`src/rtl/fc_input_layer.sv`:
```
// Deserializer: pops LAYER_HEIGHT words from a show-ahead FIFO and presents them
// as one registered parallel vector on a valid/yumi handshake.
module fc_input_layer #(
  parameter int unsigned WORD_SIZE    = 16,
  parameter int unsigned LAYER_HEIGHT = 8
) (
  input  logic                                   clk_i,
  input  logic                                   reset_i,
  input  logic [WORD_SIZE-1:0]                   data_i,
  input  logic                                   empty_i,
  output logic                                   ren_o,
  output logic [LAYER_HEIGHT-1:0][WORD_SIZE-1:0] data_o,
  output logic                                   valid_o,
  input  logic                                   yumi_i
);

  localparam int unsigned CntW = $clog2(LAYER_HEIGHT);
  localparam logic [CntW-1:0] CntLast = CntW'(LAYER_HEIGHT - 1);

  typedef enum logic {StCollect, StFull} state_e;

  state_e                                state_q, state_d;
  logic [CntW-1:0]                       count_q, count_d;
  logic [LAYER_HEIGHT-1:0][WORD_SIZE-1:0] data_q, data_d;
  logic                                  pop;

  always_comb begin
    state_d = state_q;
    count_d = count_q;
    data_d  = data_q;
    pop     = 1'b0;
    unique case (state_q)
      StCollect: begin
        pop = ~empty_i;
        if (pop) begin
          data_d[count_q] = data_i;
          // Explicit wrap so non-power-of-two heights never run past the last element.
          if (count_q == CntLast) begin
            count_d = '0;
            state_d = StFull;
          end else begin
            count_d = count_q + CntW'(1);
          end
        end
      end
      StFull: begin
        if (yumi_i) begin
          // Overlap the consumer's take with the first pop of the next vector.
          pop     = ~empty_i;
          state_d = StCollect;
          if (pop) begin
            data_d[0] = data_i;
            count_d   = CntW'(1);
          end else begin
            count_d = '0;
          end
        end
      end
      default: state_d = StCollect;
    endcase
  end

  assign ren_o   = pop & ~reset_i;
  assign valid_o = (state_q == StFull);
  assign data_o  = data_q;

  always_ff @(posedge clk_i or posedge reset_i) begin
    if (reset_i) begin
      state_q <= StCollect;
      count_q <= '0;
      data_q  <= '0;
    end else begin
      state_q <= state_d;
      count_q <= count_d;
      data_q  <= data_d;
    end
  end

endmodule

```
`config.mk`:
```
export PLATFORM = ihp-sg13g2
export DESIGN_NAME = fc_input_layer
export DESIGN_NICKNAME = d
export VERILOG_FILES = /design/src/rtl/fc_input_layer.sv
export SDC_FILE = /design/constraint.sdc
export NUM_CORES = 1
export LEC_CHECK = 0
export ABC_AREA = 1
export BUFFER_PORTS_ARGS = -buffer_cell sg13g2_buf_2
export CAP_MARGIN = 15
export CORE_MARGIN = 20
export CORE_UTILIZATION = 40
export DETAILED_ROUTE_END_ITERATION = 10
export PLACE_DENSITY = 0.62
export SYNTH_ARGS = -nofsm -noshare
export SYNTH_HDL_FRONTEND = slang
export SYNTH_SLANG_ARGS = --single-unit
```
`constraint.sdc`:
```
create_clock -name clk_i -period 4.7 [get_ports clk_i]
set_clock_uncertainty 0.2 [all_clocks]
set_input_delay 0.94 -clock clk_i [delete_from_list [all_inputs] [get_ports clk_i]]
set_output_delay 0.94 -clock clk_i [all_outputs]
set_load 0.005 [all_outputs]
```
After elaboration in Yosys (flattened, before gate mapping)
Cells that the tools add are included.
- memory bits (writable): 0
- memories: 0
- memory bits (read-only): 0
- bits in latches: 0
- bits in registers: 132
- shift operators: 0
- reductions and logical operators: 4
- eq/ne operators: 4
- $mul: 0
- bitwise logic cells: 4
- magnitude comparators: 2
- multiplexer cells: 18
- div/mod/pow operators: 0
- $add $sub $neg: 1
- operators with widths (operator ; number):
    $bwmux 128 ; 1
    $mux 16 ; 4
    $demux 16 s3 ; 1
    $pmux 16 s2 ; 1
    $mux 3 ; 3
    $ne 2x2->1 const B ; 3
    $pmux 3 s2 ; 1
    $mux 1 ; 5
    $lt 3x4->1 const B ; 1
    $pmux 1 s2 ; 2
    $reduce_and 2->1 ; 2
    $add 3x1->3 const B ; 1
    $eq 3x3->1 const B ; 1
    $ge 3x1->1 const B ; 1
    $not 1->1 ; 3
    $reduce_and 3->1 ; 1
    $and 1x1->1 ; 1
    $logic_and 1x1->1 ; 1

Depth between registers and ports, before layout
- depth in word-level cells: 7
- gate-level depth with buffers: 8

Worst setup path after synthesis
No wires, ideal clock.
- path type: input to output
- start point: in reset_i
- end point: out ren_o
- slack: 390 ps
- arrival time: 3170 ps
- path buffers: 0
- stages: 2
- required time: 3560 ps
- path through: inv_1 and2_1
- cells in the longest elaborated chain, start to end: 2
- ends and longest elaborated chain (element ; line ; RTL):
    start, declared ; 8 ; input logic reset_i,
    $not 1->1 ; 63 ; assign ren_o = pop & ~reset_i;
    $and 1x1->1 ; 63 ;
    end, declared ; 11 ; output logic ren_o,
No other way between the ends.

Worst setup path after layout
- start point: in yumi_i
- end point: out ren_o
- cells in the longest elaborated chain, start to end: 3
- ends and longest elaborated chain (element ; line ; RTL):
    start, declared ; 14 ; input logic yumi_i
    $mux 1 ; 47 ; if (yumi_i) begin
    $pmux 1 s2 ; 32 ; unique case (state_q)
    $and 1x1->1 ; 63 ;
No other way between the ends.

==> impl_metrics.csv <==
group,metric,value,unit
power_and_ir_drop,powerDensity,373.4,nW/um2
layout,seqCellArea,6467,um2
timing,maxSlewHeadroom,81.17,%
setup_path,path_max_fanout,8,
clock_network,cts_hold_buf,0,
timing,fmax,0.3866,GHz
timing,hold_ws,0.08663,ns
route,post_drt_via_cell_ratio,5.880,
placement,dpl_cell_area,11210,um2
timing,rsz0062_at_grt,"no",
global_route,antenna_found_initial,0,
logic_synthesis,syn-num-nets,543,
logic_synthesis,syn_area,9656,um2
global_route,grt_pass1_vias,4718,
layout,n_fill_cell,1279,
clock_network,cts_buffers,49,
hold_path,hp-class,"reg2reg",
route,wire_per_inst,31.05,um
power_and_ir_drop,combPwrFrac,19.9,%
route,dr.pass1.iters,4,
global_route,grt_max_degree,17,
setup_path,cp-end-kind,"output port",
clock_network,htree_levels,5,
clock_network,clockBufferDepth,3,
timing,finalCriticalPeriod,2.587,ns
status,violations,"fanout limit",
logic_synthesis,synth_seq_cells,132,
route,drtIter0Drc,205,
logic_synthesis,yosys_warnings,1,
clock_network,cts_tree,"built",
layout,drive_gt1_share,27.04,%
floorplanning,fp-row-count,40,
clock_network,root_buffer,"buf_8",
power_and_ir_drop,swShare,23.46,%
power_and_ir_drop,power,4.755,mW
floorplanning,num_io_pins,150,
timing,period_share,55.03,%
power_and_ir_drop,clkPwrFrac,29.8,%
power_and_ir_drop,vdd_drop_max,5957,uV
setup_path,cp.arrival,1.45,ns
clock_network,cts_resized,0,
timing,finalSetupTns,0,ns
flow_run,max_cap_viol_count,0,
placement,hpwl,18110,um
floorplanning,initial_core_util,41.19,%
setup_path,crit_type,"in2out",
clock_network,cts.reportedPaths.clkPinSlew,0.02,ns
global_route,grt_overflow_total,0,
layout,antenna-diode-count,0,
logic_synthesis,ys_types,16,
route,vias,4457,
clock_network,post-cts-setup-buffer-count,0,
clock_network,clock_sinks,132,
floorplanning,die_x,195.4,um
timing,hold_violations,0,
logic_synthesis,synth_area_leaders,"dfrbpq_1, nand2_1, o21ai_1",
logic_synthesis,synth_top_area_cell,"dfrbpq_1",
placement,gp_congestion,0.5876,
timing,worst_slew_pin_slew,0.4722,ns
floorplanning,die_h,195.4,um
floorplanning,die_area,38170,um2
setup_path,critPathLaunchType,"input port",
placement,portBuffers,149,
layout,multi_input_area,2769,um2
global_route,grt_pass1_wl,34800,um
timing,slew_viol_final,0,
layout,final_area,12730,um2
floorplanning,taps,0,
status,outcome,"finished with violations",
route,drc,0,
logic_synthesis,avgSynthCellArea,18.46,um2
setup_path,required,3.56,ns
logic_synthesis,syn_inst,523,
route,detail-route-antenna-nets,0,
logic_synthesis,synth_top_cell_area_share,66.97,%
layout,nets,776,
power_and_ir_drop,intPower,3.639,mW
timing,drv_fanout,1,
route,wirelength,23540,um
global_route,track_usage,8.180,%
layout,syn_to_final_growth,31.87,%
logic_synthesis,synth_seq_area_share,66.97,%
power_and_ir_drop,leakage,762.2,nW
power_and_ir_drop,seqPwrFrac,50.3,%
floorplanning,fp.coreArea,23440,um2
power_and_ir_drop,switchingPower,1.116,mW
clock_network,clk_latency,0.36,ns
timing,setup_viol,0,
-- stage by stage --
stage / utilization (%) / worst slack, ns / cells
5_1_grt: 54.32 / 2.073 / 758
4_1_cts: 54.32 / 2.110 / 758
3_5_place_dp: 47.81 / 1.968 / 705
6_report: 54.32 / 2.113 / 758
2_1_floorplan: - / 0.3899 / 523
3_3_place_gp: 47.81 / 2.023 / 705
-- power groups by stage --
stage | combinational (mW) | clock [mW] | sequential (mW)
2_1_floorplan | 0.431 | 0 | 2.37
3_3_place_gp | 0.931 | 0 | 2.40
3_5_place_dp | 0.956 | 0 | 2.40
4_1_cts | 0.961 | 1.43 | 2.40
5_1_grt | 1.06 | 1.48 | 2.43
6_report | 0.945 | 1.42 | 2.39
-- critical path, stage by stage --
cell     delay, ns
buf_2         0.07
inv_1         0.04
a21oi_2       0.15
and2_1        0.15
buf_2         0.09
-- cell type report --
| class | instances | share of cell area, % |
|---|---|---|
| timing repair buffer | 218 | 14.55 |
| sequential | 132 | 50.78 |
| multi-input combinational | 333 | 21.74 |
| clock buffer | 49 | 11.81 |
| clock inverter | 4 | 0.1710 |
| inverter | 22 | 0.9404 |
-- worst paths after layout --
check / end / slack [ns] / from / cells past startpoint
setup / recovery: ren_o / 2.11 / yumi_i / 5
hold / removal: data_o[89] / 0.09 / data_o[89] / 2
setup reg to reg: data_o[65] / 3.05 / valid_o / 7
hold reg to reg: data_o[89] / 0.09 / data_o[89] / 2
max in group asynchronous: data_o[50] / 2.35 / reset_i / 8
min in group asynchronous: data_o[36] / 0.65 / reset_i / 2
-- registers in the layout (all words and copies together), names as in the netlist --
name,count
count_q,3
valid_o,1
data_o,128
-- Yosys cell counts (all sizes together) --
cell and number:
nor3 2, dfrbpq 132, nand3 18, buf 36
nor2 5, o21ai 84, inv 22, a21oi 2
and2 1, nand2 187, nand4 34
-- kinds of logic (layout without fill, tap and decap cells) --
kind of cell	Yosys count	in the layout	synth area share, %
and+or+nand+nor	247	247	20.54
DFF	132	132	66.97
AOI/OAI and AO/OA	86	86	8.136
buffers and inverters	58	293	4.359
-- routing by layer --
layer	wire [um]	share of wire, %	track usage [%]	up-vias
Metal4	320	1.4	0	0
Metal3	11300	48	14.04	71
Metal1	-	-	-	2311
Metal2	11920	51	19.19	2075
Metal5	0	0	0	-
-- layout by cell type (no fill, tap or decap) --
cell type  synthesis  routed
a21oi_1            1       1
a21oi_2            1       1
and2_1             1       1
buf_1             23      69
buf_16             0      16
buf_2             10     149
buf_8              0      33
dfrbpq_1         132     132
inv_1             22      26
nand2_1          184     184
nand2_2            3       3
nand3_1           18      18
nand4_1           34      34
nor2_1             4       4
nor2_2             1       1
nor3_2             2       2
o21ai_1           84      84
Note: power is estimated with default switching activity, not from simulation.
